**src/rtl/icmp_receiver.sv**
```systemverilog
// ICMP message receiver: reassembles header, typedata and data words and checks the RFC 1071 checksum.
// Define ICMP_TYPE_FILTER_EN to reject checksum-good messages whose type is not 0, 3, 8 or 11.
//
// state | meaning
// IDLE  | waiting for a word with sof
// RECV  | collecting words 1..NUM_DATA_WORDS+1, idle timeout armed
// CHECK | one cycle: verify checksum, publish fields or flag error
module icmp_receiver #(
    parameter int NUM_DATA_WORDS = 3,
    parameter int TIMEOUT_CYCLES = 16
) (
    input  logic                        clock,
    input  logic                        actreset,
    input  logic [31:0]                 inword,
    input  logic                        inword_valid,
    input  logic                        sof,
    output logic                        in_ready,
    output logic [7:0]                  typeoficmp,
    output logic [7:0]                  code,
    output logic [15:0]                 rx_checksum,
    output logic [31:0]                 typedata,
    output logic [32*NUM_DATA_WORDS-1:0] payload,
    output logic                        msg_valid,
    output logic                        csum_err,
    output logic                        frame_err,
    output logic                        type_err,
    output logic                        busy
);
    localparam int NW = NUM_DATA_WORDS + 2;
    localparam int CW = $clog2(NW);
    localparam int TW = $clog2(TIMEOUT_CYCLES);

    typedef enum logic [1:0] {IDLE, RECV, CHECK} state_t;

    state_t              state, state_nxt;
    logic [NW-1:0][31:0] shadow;
    logic [15:0]         acc;
    logic [CW-1:0]       cnt;
    logic [TW-1:0]       idle_cnt;
    logic                accept, start, restart, timeout, last_word, csum_ok, type_ok;

    // ones'-complement add of both halves of a word, end-around carry folded twice
    function automatic logic [15:0] csum_add(input logic [15:0] a, input logic [31:0] w);
        logic [17:0] s;
        logic [16:0] f;
        s = {2'b00, a} + {2'b00, w[31:16]} + {2'b00, w[15:0]};
        f = {1'b0, s[15:0]} + {15'b0, s[17:16]};
        return f[15:0] + {15'b0, f[16]};
    endfunction

    assign in_ready  = (state != CHECK);
    assign busy      = (state != IDLE);
    assign accept    = inword_valid & in_ready;
    assign start     = accept & sof;
    assign restart   = (state == RECV) & start;
    assign last_word = (cnt == CW'(NW - 1));
    assign timeout   = (state == RECV) & ~accept & (idle_cnt == TW'(TIMEOUT_CYCLES - 1));
    assign csum_ok   = (acc == 16'hFFFF);

`ifdef ICMP_TYPE_FILTER_EN
    assign type_ok = shadow[0][31:24] inside {8'd0, 8'd3, 8'd8, 8'd11};
`else
    assign type_ok  = 1'b1;
    assign type_err = 1'b0;
`endif

    always_ff @(posedge clock or posedge actreset) begin
        if (actreset) state <= IDLE;
        else          state <= state_nxt;
    end

    always_comb begin
        state_nxt = state;
        case (state)
            IDLE:    if (start) state_nxt = RECV;
            RECV: begin
                if (accept) begin
                    if (!sof && last_word) state_nxt = CHECK;
                end else if (timeout) begin
                    state_nxt = IDLE;
                end
            end
            CHECK:   state_nxt = IDLE;
            default: state_nxt = IDLE;
        endcase
    end

    always_ff @(posedge clock or posedge actreset) begin
        if (actreset) begin
            shadow      <= '0;
            acc         <= '0;
            cnt         <= '0;
            idle_cnt    <= '0;
            typeoficmp  <= '0;
            code        <= '0;
            rx_checksum <= '0;
            typedata    <= '0;
            payload     <= '0;
            msg_valid   <= 1'b0;
            csum_err    <= 1'b0;
            frame_err   <= 1'b0;
`ifdef ICMP_TYPE_FILTER_EN
            type_err    <= 1'b0;
`endif
        end else begin
            msg_valid <= 1'b0;
            csum_err  <= 1'b0;
            frame_err <= restart | timeout;
`ifdef ICMP_TYPE_FILTER_EN
            type_err  <= 1'b0;
`endif
            if (start) begin
                shadow[0] <= inword;
                acc       <= csum_add(16'h0000, inword);
                cnt       <= CW'(1);
                idle_cnt  <= '0;
            end else if (state == RECV && accept) begin
                shadow[cnt] <= inword;
                acc         <= csum_add(acc, inword);
                cnt         <= cnt + 1'b1;
                idle_cnt    <= '0;
            end else if (state == RECV) begin
                idle_cnt <= idle_cnt + 1'b1;
            end

            if (state == CHECK) begin
                if (!csum_ok) csum_err <= 1'b1;
`ifdef ICMP_TYPE_FILTER_EN
                else if (!type_ok) type_err <= 1'b1;
`endif
                else if (type_ok) begin
                    msg_valid   <= 1'b1;
                    typeoficmp  <= shadow[0][31:24];
                    code        <= shadow[0][23:16];
                    rx_checksum <= shadow[0][15:0];
                    typedata    <= shadow[1];
                    for (int i = 0; i < NUM_DATA_WORDS; i++)
                        payload[32*(NUM_DATA_WORDS-1-i) +: 32] <= shadow[2+i];
                end
            end
        end
    end
endmodule

```
**config.mk**
```make
export PLATFORM = asap7
export DESIGN_NAME = icmp_receiver
export DESIGN_NICKNAME = d
export VERILOG_FILES = /design/src/rtl/icmp_receiver.sv
export SDC_FILE = /design/constraint.sdc
export NUM_CORES = 1
export LEC_CHECK = 0
export ABC_CLOCK_PERIOD_IN_PS = 1410
export CAP_MARGIN = 20
export CORE_ASPECT_RATIO = 1.4
export CORE_MARGIN = 0.75
export CORE_UTILIZATION = 48
export CORNER = TC
export DETAILED_ROUTE_END_ITERATION = 10
export DONT_BUFFER_PORTS = 1
export PLACE_DENSITY = 0.65
export SLEW_MARGIN = 0
export SYNTH_ARGS = -nofsm -noshare
export SYNTH_HDL_FRONTEND = slang
export SYNTH_SLANG_ARGS = --single-unit
```
**constraint.sdc**
```tcl
# times in ps, capacitances in fF
create_clock -name clock -period 1410 [get_ports clock]
set_input_delay 211.5 -clock clock [delete_from_list [all_inputs] [get_ports clock]]
set_output_delay 211.5 -clock clock [all_outputs]
set_load 2 [all_outputs]
```
-- Word-level counts from Yosys, hierarchy flattened
Cells that the tools add are included.
W data, S select, Z words.
- equality and inequality tests: 9
- order comparisons: 2
- reduce and logical (&&, ||, !) cells: 11
- add/sub/neg operators: 9
- mux-type cells: 21
- bitwise gates (word level): 8
- operators with widths (operator ; count):
    $bwmux W160 ; 1
    $demux W32 S3 ; 1
    $mux W32 ; 3
    $add A16 B16 Y17 ; 2
    $add A16 B1 Y16 ; 2
    $mux W16 ; 2
    $add A17 B16 Y18 ; 1
    $add A16 B1 Y17 ; 1
    $add A16 B2 Y17 ; 1
    $eq A16 B16 Y1 const B ; 1
    $mux W4 ; 3
    $mux W2 ; 4
    $mux W3 ; 2
    $and A1 B1 Y1 ; 5
    $add A4 B1 Y4 const B ; 1
    $eq A4 B4 Y1 const B ; 1
    $lt A3 B4 Y1 const B ; 1
    $mux W1 ; 4
    $ne A2 B2 Y1 const B ; 2
    $pmux W2 S2 ; 1
    $reduce_and A2 Y1 ; 2
    $reduce_bool A2 Y1 ; 2
    $add A3 B1 Y3 const B ; 1
    $eq A3 B3 Y1 const B ; 1
    other kinds (12) ; 15
- flip-flop bits (word level): 348
- output and inout bits: 166

-- Logic depth before layout (Yosys ltp)
Gate-level depths: netlist of run 1.
- depth after elaboration: 8
- mapped depth: 23
- gate-level depth less buffers: 22

-- Worst setup path before layout of run 1
Ideal clock, no wire load.
- path kind: input-to-reg
- from: input inword[17]
- to: register acc[15]
- stages on the path: 23
- data required time: 1391.2 ps
- setup time: 18.8 ps
- buffers on the path: 1
- path slack: 460.1 ps
- arrival time: 931.1 ps
- cell sequence: BUFx3 INVx1 FAx1 AO21x1 AO22x1 AO211x2 AO21x2 AO221x1 OA211x2 OR2x2 XOR2x2 AND2x2 FAx1 INVx1 NAND2x1 NOR2x1 AND3x4 AND4x2 AND3x4 AND5x1 XNOR2x2 AOI22x1 OA21x2
- longest elaborated chain between the ends: 6
- ends and longest elaborated chain (item ; RTL line ; source):
    from (decl) ; 14 ; input logic [31:0] inword,
    $add A16 B16 Y17 ; 46 ; s = {2'b00, a} + {2'b00, w[31:16]} + {2'b00, w[15:0]};
    $add A17 B16 Y18 ; 46 ;
    $add A16 B2 Y17 ; 47 ; f = {1'b0, s[15:0]} + {15'b0, s[17:16]};
    $add A16 B1 Y16 ; 48 ; return f[15:0] + {15'b0, f[16]};
    $mux W16 ; 117 ; end else if (state == RECV && accept) begin
    $mux W16 * ; 112 ; if (start) begin
    to (signal assigned) ; 114 ; acc <= csum_add(16'h0000, inword);
    to (signal assigned) ; 119 ; acc <= csum_add(acc, inword);
    to (decl) ; 37 ; logic [15:0] acc;
Every way passes the cells marked *; elsewhere a longest branch is shown, timed or not. The select of a mux whose other input is x is not followed.
A chain may end at the register's enable or synchronous reset.

-- Final worst setup path of run 1
- from: input inword[18]
- to: register acc[15]
The elaborated chain is that of the path after synthesis.

==> impl_metrics.yaml, run 1 <==
pwr:
  internal_power_w: 0.0006470
  p_clk_share_pct: 20.0
  p_leak_nw: 189.4
  p_switching_w: 0.0003713
  power_frac_seq_pct: 38.4
  vdd_ir_drop_max_v: 0.001263
  power_density_nw_per_um2: 3626
  p_sw_share_pct: 36.46
  pwr-share-comb_pct: 41.6
placement:
  dp.final_hpwl_um: 4142
  dp_cells: 2171
  gp_congestion: 0.5948
  io_buffers: 0
  detailed_place.area_um2: 273.5
drt:
  num_vias: 15900
  first_pass_iters: 4
  ant_nets: 0
  drt_iter0_drc: 384
  remaining_drc_errors: 0
  totalWireLength_um: 5684
  vias_per_cell: 7.215
  routedWlPerCell_um: 2.580
grt:
  grt_first_pass_wirelength_um: 8393
  grt_max_degree: 142
  track_usage_pct: 10.99
  grt_pass1_vias: 13770
  gr-total-overflow: 0
clock_network:
  cts_resized: 0
  clk_path_buf_depth: 3
  insertion_delay_ps: 91
  cts_root_buffer: "BUFx8"
  clk_pin_slew_ps: 16
  clock_sinks: 348
  hold_buffers: 0
  h-tree-depth: 1
  cts_setup_buffers: 0
  cts_buffers: 19
  cts_tree: "done"
sta:
  tightest_slew_ps: 237.0
  rsz0062_at_grt: "false"
  slew_headroom_pct: 25.93
  hold_viol: 0
  final_max_slew_viol_count: 0
  period_minus_slack_ps: 920.8
  setup_violations: 0
  setup_tns_ps: 0
  fmax_mhz: 1086
  final.period_utilization_pct: 65.30
  clock_skew_ps: 11.29
final_layout:
  fin_area_um2: 280.9
  nets: 2046
  layout-drive-gt1-share_pct: 26.49
  diodes: 0
  fin_cells: 2203
  syn_to_final_growth_pct: 8.372
  num-fill-cells: 2742
  final_util_pct: 52.54
yosys:
  ys_async_sr_fraction_pct: 100.0
  yosysTopAreaCell: "DFFASRHQNx1"
  synth_area_leaders: "DFFASRHQNx1 (51%), OA21x2 (12%), NAND2x1 (11%), INVx1 (3.8%), BUFx2 (2.7%)"
  ys_ff_latch: 348
  syn_avg_cell_area_um2: 0.1511
  yosys.area.top_type_share_pct: 50.90
  postSynthCellCount: 1715
  ys.flop_type: "DFFASRHQNx1"
  ys_seq_area_share_pct: 50.90
  yosysWarningCount: 1
  synth_area_um2: 259.2
  yosys.cell_types.count: 49
worst_setup_path:
  cp-end-kind: "register"
  cpPeakStageDelay_ps: 140
  worstReg2RegStart: "acc[4]"
  crit_fanout: 10
  r2r_end: "acc[15]"
  arrival_ps: 990
  startpoint: "inword[18]"
  critPathRequiredTime_ps: 1479
  ff2ff_path_depth: 22
  cp-start-kind: "input pin"
  cp_slowest_cell: "FAx1"
  crit_type: "input pin to register"
  path_cells: "INVx1, FAx1, AO21x1, AO22x1, AO211x2, AO21x2, AO221x1, OA211x2, OR2x2, XOR2x2, AND2x2, FAx1, INVx1, NAND2x1, NOR2x1, AND3x4, AND4x2, AND3x4, AND5x1, XNOR2x2, AOI22x1, OA21x2"
  r2r_setup_slack_ps: 538
run:
  cap_violations: 0
floorplanning:
  floorplan.initialDensity_pct: 48.48
  rows: 101
  io_pins: 202
  die_area_um2: 612.9
  fp.coreArea_um2: 534.5
  die_w_um: 21.14
  die_h_um: 28.99
min_path:
  whs_endpoint: "idle_cnt[3]"
  hp-start: "idle_cnt[3]"
  min_path_type: "register to register"
  holdPathStages: 1
status:
  outcome: "finished, final reports clean"
[routing by layer]
metal  vias to the layer above  global-route usage (%)  wire length [µm]
M6                           0                       0                 0
M7                           -                       0                 0
M1                        5585                       -                 -
M3                         913                   24.56              3022
M4                         132                   2.675               539
M5                           0                   1.716               140
M2                        9265                   24.52              1981
[power groups by stage]
stage	Clock [W]	Combinational (W)	Sequential [W]
after global routing	0.000213	0.000441	0.000396
after floorplan	0	0.000390	0.000386
after detailed placement	0	0.000419	0.000398
final	0.000203	0.000424	0.000391
after CTS	0.000205	0.000421	0.000393
after global placement	0	0.000415	0.000398
[critical path, delay by kind of cell]
family                     cells  cell delay [ps]
adders and majority gates      2              164
xor gates and xnor gates       2               72
AOI/OAI and AO/OA              8              247
and+or+nand+nor                8              255
buffers and inverters          2               31
[cells in the mapped netlist (2+ instances only)]
cell type / n
AO22x1: 7
OR5x1: 2
AO211x2: 3
AOI221x1: 2
NAND2x1: 317
AND2x2: 30
AND3x1: 26
AND5x2: 3
FAx1: 20
OA21x2: 296
AOI21x1: 16
BUFx2: 95
NOR2x1: 46
AO222x2: 4
AO31x2: 4
AOI22x1: 2
OA211x2: 21
OR2x2: 23
AO21x2: 5
AO21x1: 59
MAJx2: 20
OAI21x1: 9
INVx1: 226
BUFx6f: 4
OR3x1: 12
AND3x4: 4
XNOR2x1: 4
AO221x1: 7
OR4x1: 5
XOR2x1: 6
DFFASRHQNx1: 348
XNOR2x2: 35
BUFx3: 5
AND4x1: 5
XOR2x2: 30
[area by class of cell]
cell class	count	area, µm²	area share, %
Clock buffer	27	6.853	2.440
Tap cell	202	5.890	2.097
Sequential cell	348	131.9	46.97
Inverter	227	9.987	3.556
Timing Repair Buffer	12	1.283	0.4568
Multi-Input combinational cell	1033	109.2	38.87
Clock inverter	5	0.4957	0.1765
Tie cell	349	15.27	5.435
[cells in the final DEF, fill, tap and decap left out, drive strengths merged, types with 20 or more instances in the layout]
master	instances
NOR2	46
MAJ	20
OR2	23
NAND2	317
OA211	21
AO21	64
INV	232
AND3	31
OA21	296
BUF	39
TIEHI	348
DFFASRHQN	348
XOR2	36
XNOR2	39
FA	20
AND2	31
[flip-flops by register name, indices dropped and copies added, names as in the netlist, 2 cells and up]
register,cells
shadow,160
payload,96
cnt,3
idle_cnt,4
state,2
typeoficmp,8
acc,16
typedata,32
rx_checksum,16
code,8
[metrics by stage]
| step | hold WS [ps] | setup WS (ps) | power, W |
|---|---|---|---|
| 2_1_floorplan | 59.62 | 231.9 | 0.0007761 |
| 3_3_place_gp | 61.49 | 418.7 | 0.0008134 |
| 3_5_place_dp | 61.72 | 406.8 | 0.0008171 |
| 4_1_cts | 61.15 | 497.1 | 0.001019 |
| 5_1_grt | 62.73 | 472.7 | 0.001049 |
| 6_report | 61.07 | 489.2 | 0.001019 |
[kinds of logic after synthesis]
group,after synthesis,share of synthesized area (%)
buffers and inverters,332,6.948
adder cells (fa/ha/maj),40,2.588
other,2,0.03376
XOR/XNOR,75,4.698
AND/OR/NAND/NOR,479,16.77
AO/OA/AOI/OAI,439,18.06
flip-flops,348,50.90
[how the worst max path moves through the flow]
stage	slack, ps	cells past startpoint	end
global placement	419	22	acc[15]
floorplan	232	1	acc[0]
global route	473	22	acc[15]
finish	489	22	acc[15]
CTS	497	22	acc[15]
detailed placement	407	22	acc[15]
No activity file was read; power rests on OpenSTA's default activity.
==> inputs of run 2 (changes only) <==
--- a/config.mk
+++ b/config.mk
@@ -5,7 +5,8 @@
 export SDC_FILE = /design/constraint.sdc
 export NUM_CORES = 1
 export LEC_CHECK = 0
-export ABC_CLOCK_PERIOD_IN_PS = 1410
+export ABC_AREA = 1
+export ABC_CLOCK_PERIOD_IN_PS = 890
 export CAP_MARGIN = 20
 export CORE_ASPECT_RATIO = 1.4
 export CORE_MARGIN = 0.75
==> constraint.sdc (replaced) <==
# times in ps, capacitances in fF
create_clock -name clock -period 890 [get_ports clock]
set_input_delay 133.5 -clock clock [delete_from_list [all_inputs] [get_ports clock]]
set_output_delay 133.5 -clock clock [all_outputs]
set_load 2 [all_outputs]
==> run 2 against run 1 <==
Against the previous run: first-iteration DRC count increased by 7.3%; register-to-register slack worse by 410 ps; routed wire length grew 3.1%; total power increased by 68%; cell area is 2.5% higher; via count up 3.2%; worst setup slack lost 360 ps; non-clock buffer count up 4; worst hold slack worse by 39 ps; utilization rose by 0.36 points; cell count is 6.0% higher.
==> impl_metrics.yaml, run 2 <==
status:
  outcome: "finished, final reports clean"
yosys:
  synth.most_common_cell: "DFFASRHQNx1"
  yosys.cell_types.count: 40
  ys_async_sr_fraction_pct: 100.0
  postSynthCellCount: 1831
  ys_seq_area_share_pct: 50.00
  ys.flop_type: "DFFASRHQNx1"
  synth_area_leaders: "DFFASRHQNx1 (50%), NAND2x1 (7.3%), OA21x2 (6.6%), NOR2x1 (6.4%), AO21x1 (6.2%)"
  synth_area_um2: 263.9
  yosysWarningCount: 1
  synth-simple-area-share_pct: 18.89
  ys_top_cells_by_count: "DFFASRHQNx1 (348), INVx1 (287), NAND2x1 (219)"
  synth_comb_area_leader: "simple AND/OR/NAND/NOR gates"
  syn_avg_cell_area_um2: 0.1441
  yosysTopAreaCell: "DFFASRHQNx1"
  synth_compound_area_share_pct: 17.10
  synth_adder_area_share_pct: 1.597
  ys_ff_latch: 348
  yosys.area.top_type_share_pct: 50.00
  synthXorXnorAreaFrac_pct: 4.603
clock_network:
  cts_buffers: 20
  insertion_delay_ps: 93
  cts_tree: "done"
  hold_buffers: 0
  clk_pin_slew_ps: 16
  clock_sinks: 348
  h-tree-depth: 1
  cts_root_buffer: "BUFx8"
  clk_path_buf_depth: 3
  cts_resized: 0
  cts_setup_buffers: 0
floorplanning:
  die_area_um2: 623.3
  floorplan.initialDensity_pct: 48.48
  fp.coreArea_um2: 544.3
  die_h_um: 29.24
  rows: 102
  io_pins: 202
  die_w_um: 21.32
final_layout:
  num-fill-cells: 2888
  nets: 2175
  largestRegisters: "shadow: 160 flops, payload: 96 flops, typedata: 32 flops"
  final_cell_mix: "DFFASRHQNx1 (348), TIEHIx1 (348), INVx1 (286), NAND2x1 (219), NOR2x1 (194)"
  largest_register: "shadow"
  layout-drive-gt1-share_pct: 16.38
  diodes: 0
  largest_register_ffs: 160
  syn_to_final_growth_pct: 9.129
sta:
  hold_viol: 0
  period_minus_slack_ps: 765.1
  slew_headroom_pct: 17.25
  clock_skew_ps: 8.997
  setup_ws_ps: 124.9
  setup_violations: 0
  tightest_slew_ps: 264.8
  fmax_mhz: 1307
  final_max_slew_viol_count: 0
  final.period_utilization_pct: 85.97
  rsz0062_at_grt: "false"
  setup_tns_ps: 0
min_path:
  min_path_type: "input pin to asynchronous set/reset pin"
worst_setup_path:
  critPathRequiredTime_ps: 958
  cp-start-kind: "register"
  arrival_ps: 834
  crit_path_frequent_cell: "NAND2x2"
  cp-end-kind: "register"
  crit_fanout: 4
  cp_slowest_cell: "FAx1"
  crit_type: "register to register"
  cpPeakStageDelay_ps: 121
grt:
  grt_max_degree: 135
  grt_pass1_vias: 14510
  track_usage_pct: 11.21
  grt_first_pass_wirelength_um: 8716
  gr-total-overflow: 0
pwr:
  p_sw_share_pct: 38.99
  internal_power_w: 0.001045
  vdd_ir_drop_max_v: 0.002341
  pwr-share-comb_pct: 43.6
  p_leak_nw: 187.4
  p_clk_share_pct: 19.9
  power_density_nw_per_um2: 5948
  power_frac_seq_pct: 36.5
  p_switching_w: 0.0006678
drt:
  routedWlPerCell_um: 2.510
  drt_iter0_drc: 412
  totalWireLength_um: 5861
  vias_per_cell: 7.025
  ant_nets: 0
  first_pass_iters: 4
  remaining_drc_errors: 0
  num_vias: 16400
run:
  cap_violations: 0
placement:
  io_buffers: 0
  dp.final_hpwl_um: 4130
  dpl_worst_slack_ps: 83.17
  gp_congestion: 0.5937
==> run 2: changes by cell type in the layout (fill, tap and decap cells not counted), moves of 28 or more <==
cell / before / now
NAND2x1: 317 / 219
INVx1: 225 / 286
AO21x1: 58 / 186
AOI21x1: 16 / 44
NOR2x1: 46 / 194
OA21x2: 296 / 170
==> run 2: path summary, 6_finish.rpt <==
kind / slack [ps] / from / depth (start not counted) / endpoint
worst max-delay path: 125 / acc[3] / 26 / acc[10]
worst min-delay path: 22 / actreset / 1 / typedata[26]
worst max register to register: 125 / acc[3] / 26 / acc[10]
worst min register to register: 62 / idle_cnt[2] / 1 / idle_cnt[2]
max in group asynchronous: 614 / actreset / 2 / shadow[139]
min in group clock: 42 / sof / 1 / frame_err
==> run 2: power by group through the flow <==
stage,Clock [W],Combinational [W],Sequential [W]
final,0.000340,0.000747,0.000625
after floorplan,0,0.000684,0.000623
after global routing,0.000358,0.000781,0.000633
after global placement,0,0.000734,0.000634
after CTS,0.000345,0.000744,0.000627
after detailed placement,0,0.000739,0.000635
==> run 2: logic make-up after synthesis <==
family                   count (synthesis)
XOR/XNOR                                75
flip-flops                             348
AND/OR/NAND/NOR                        540
other                                    2
buffers and inverters                  393
AO/OA/AOI/OAI                          452
adder cells (fa/ha/maj)                 21
==> run 2: per-stage QoR <==
| step | utilization (%) | instances | total power [W] | instance area (µm²) | hold slack [ps] |
|---|---|---|---|---|---|
| finish | 52.90 | 2335 | 0.001713 | 287.9 | 21.68 |
| global route | 52.90 | 2335 | 0.001772 | 287.9 | 23.85 |
| CTS | 52.90 | 2335 | 0.001716 | 287.9 | 34.57 |
| detailed placement | 51.34 | 2301 | 0.001374 | 279.4 | 62.14 |
| global placement | 51.34 | 2301 | 0.001368 | 279.4 | 62.13 |
| floorplan | - | 2178 | 0.001307 | 279.0 | 59.26 |
==> run 2: metal layers <==
layer / global-route usage [%] / routed length (µm) / part of all wire (%) / up-vias
M7: 0 / 0 / 0 / -
M6: 0 / 5 / 0.085 / 0
M5: 2.132 / 172 / 2.9 / 2
M4: 2.589 / 551 / 9.4 / 146
M3: 24.34 / 3025 / 52 / 900
M2: 25.62 / 2105 / 36 / 9508
M1: - / - / - / 5848
==> run 2: area by class of cell <==
cell class | instances | area, µm² | share of cell area, %
Tie cell | 349 | 15.27 | 5.302
Multi-Input combinational cell | 1088 | 111.3 | 38.66
Clock buffer | 29 | 7.275 | 2.527
Timing Repair Buffer | 16 | 1.750 | 0.6076
Inverter | 296 | 13.24 | 4.598
Sequential cell | 348 | 131.9 | 45.82
Tap cell | 204 | 5.949 | 2.066
Clock inverter | 5 | 1.239 | 0.4304
==> run 2: critical path, delay by kind of cell (launching register included) <==
kind | cells | cell delay [ps]
AND/OR/NAND/NOR | 15 | 345
adder cells (fa/ha/maj) | 2 | 154
AO/OA/AOI/OAI | 5 | 101
buffers and inverters | 4 | 71
flip-flops | 1 | 65
==> inputs of run 3 (changes only) <==
--- a/config.mk
+++ b/config.mk
@@ -5,7 +5,6 @@
 export SDC_FILE = /design/constraint.sdc
 export NUM_CORES = 1
 export LEC_CHECK = 0
-export ABC_AREA = 1
 export ABC_CLOCK_PERIOD_IN_PS = 890
 export CAP_MARGIN = 20
 export CORE_ASPECT_RATIO = 1.4
@@ -15,7 +14,7 @@
 export DETAILED_ROUTE_END_ITERATION = 10
 export DONT_BUFFER_PORTS = 1
 export PLACE_DENSITY = 0.65
-export SLEW_MARGIN = 0
+export SLEW_MARGIN = 20
 export SYNTH_ARGS = -nofsm -noshare
 export SYNTH_HDL_FRONTEND = slang
 export SYNTH_SLANG_ARGS = --single-unit
==> run 3 against run 2 <==
Against the previous run: first-iteration DRC count fell by 4.6%; worst setup slack got worse by 90 ps; combinational power decreased by 8.8%; die area decreased by 1.7%; sequential power fell by 1%; routed wire length fell by 2.9%; clock-buffer cell count decreased by 4.
==> impl_metrics.yaml, run 3 (synthesis results as in run 1) <==
status:
  outcome: "finished, final reports clean"
pwr:
  internal_power_w: 0.001029
  p_sw_share_pct: 36.52
  p_leak_nw: 196.3
  power_frac_seq_pct: 38.2
  p_clk_share_pct: 19.8
  p_total_w: 0.001621
  vdd_ir_drop_max_v: 0.001829
  power_density_nw_per_um2: 5704
  pwr-share-comb_pct: 42.0
  p_switching_w: 0.0005919
clock_network:
  cts_setup_buffers: 0
  clk_pin_slew_ps: 18
  insertion_delay_ps: 90
  h-tree-depth: 1
  clock_sinks: 348
  cts_buffers: 19
  cts_tree: "done"
  cts_resized: 0
  hold_buffers: 0
  clk_path_buf_depth: 3
  cts_root_buffer: "BUFx8"
sta:
  rsz0062_at_grt: "false"
  fmax_mhz: 1170
  setup_violations: 0
  setup_ws_ps: 34.96
  clock_skew_ps: 10.46
  final.period_utilization_pct: 96.07
  tightest_slew_ps: 228.6
  hold_viol: 0
  slew_headroom_pct: 28.55
  period_minus_slack_ps: 855.0
  final_max_slew_viol_count: 0
drt:
  num_vias: 16100
  vias_per_cell: 7.265
  remaining_drc_errors: 0
  routedWlPerCell_um: 2.569
  totalWireLength_um: 5693
  ant_nets: 0
  first_pass_iters: 4
  drt_iter0_drc: 393
grt:
  grt_max_degree: 163
  track_usage_pct: 11.05
  gr-total-overflow: 0
  grt_pass1_vias: 13950
  grt_first_pass_wirelength_um: 8445
worst_setup_path:
  crit_family: "simple AND/OR/NAND/NOR gates"
  arrival_ps: 927
  critPathRequiredTime_ps: 962
  cp-end-kind: "register"
  crit_type: "register to register"
  cpPeakStageDelay_ps: 112
  crit_fanout: 7
  cp-start-kind: "register"
  path_cells: "INVx1, FAx1, XOR2x1, OA211x2, AO211x2, AO21x2, AO221x1, OA211x2, OR2x2, XOR2x2, AND2x2, FAx1, INVx1, NAND2x1, NOR2x1, AND3x4, AND4x2, AND3x4, AND5x1, XNOR2x2, AOI22x1, OA21x2"
  critPathBufInv: 2
  cp_slowest_cell: "FAx1"
final_layout:
  largest_register: "shadow"
  final_cell_mix: "DFFASRHQNx1 (348), TIEHIx1 (348), NAND2x1 (317), OA21x2 (296), INVx1 (225)"
  layout-drive-gt1-share_pct: 26.96
  nets: 2058
  largest_register_ffs: 160
  largestRegisters: "shadow: 160 flops, payload: 96 flops, typedata: 32 flops"
  syn_to_final_growth_pct: 9.643
  diodes: 0
floorplanning:
  die_h_um: 28.99
  fp.coreArea_um2: 534.5
  die_area_um2: 612.9
  floorplan.initialDensity_pct: 48.48
  rows: 101
  io_pins: 202
  die_w_um: 21.14
placement:
  dpl_worst_slack_ps: -12.47
  gp_congestion: 0.5971
  io_buffers: 0
  dp.final_hpwl_um: 4083
run:
  cap_violations: 0
min_path:
  min_path_type: "input pin to register"
## run 3: cell count changes in the layout (fill, tap and decap cells not counted), moves of 28 or more
cell	before	now
AOI21x1	44	16
NOR2x1	194	46
INVx1	286	225
OA21x2	170	296
NAND2x1	219	317
AO21x1	186	58
## run 3: final timing paths
path,start,endpoint,slack (ps),depth (start not counted)
worst max-delay path,acc[5],acc[15],35,22
worst min-delay path,inword[16],shadow[16],47,1
worst max register to register,acc[5],acc[15],35,22
worst min register to register,idle_cnt[3],idle_cnt[3],62,1
max in group asynchronous,actreset,typedata[0],643,4
min in group asynchronous,actreset,payload[41],48,2
## run 3: metal layers
| layer | global-route usage [%] | up-vias | wire length, µm |
|---|---|---|---|
| M2 | 25.21 | 9412 | 2021 |
| M3 | 24.67 | 946 | 3024 |
| M1 | - | 5611 | - |
| M7 | 0 | - | 0 |
| M4 | 2.116 | 131 | 507 |
| M5 | 1.742 | 0 | 139 |
| M6 | 0 | 0 | 0 |
## run 3: cell type report
class                   instances  area (µm²)
clock inverters                 8      0.6998
multi-input cells            1033       109.2
flip-flops and latches        348       131.9
repair buffers                 24       4.607
clock buffers                  25       6.561
inverters                     227       10.05
fillers                      2767       250.4
well taps                     202       5.890
tie cells                     349       15.27
## run 3: power groups by stage
stage          logic, W  registers, W  clock network [W]
6_report       0.000681      0.000619           0.000321
5_1_grt        0.000708      0.000625           0.000336
4_1_cts        0.000673      0.000620           0.000324
3_5_place_dp   0.000670      0.000629                  0
3_3_place_gp   0.000665      0.000629                  0
2_1_floorplan  0.000618      0.000609                  0
## run 3: stage by stage
stage          area [µm²]  instances  TNS [ps]  util [%]  hold slack [ps]
2_1_floorplan       274.4       2062         0         -            59.62
3_3_place_gp        274.3       2177    -4.503     51.31            61.35
3_5_place_dp        274.3       2177    -16.51     51.31            61.98
4_1_cts             281.5       2210         0     52.67            41.50
5_1_grt             284.2       2216         0     53.16            40.72
6_report            284.2       2216         0     53.16            46.76
## run 3: worst register-to-register path, stage by stage (launching register included)
cell and delay, ps:
DFFASRHQNx1 67, INVx1 20, FAx1 112, XOR2x1 54, OA211x2 53, AO211x2 29
AO21x2 33, AO221x1 31, OA211x2 35, OR2x2 29, XOR2x2 35, AND2x2 22
FAx1 24, INVx1 17, NAND2x1 15, NOR2x1 21, AND3x4 34, AND4x2 44
AND3x4 37, AND5x1 48, XNOR2x2 38, AOI22x1 15, OA21x2 25
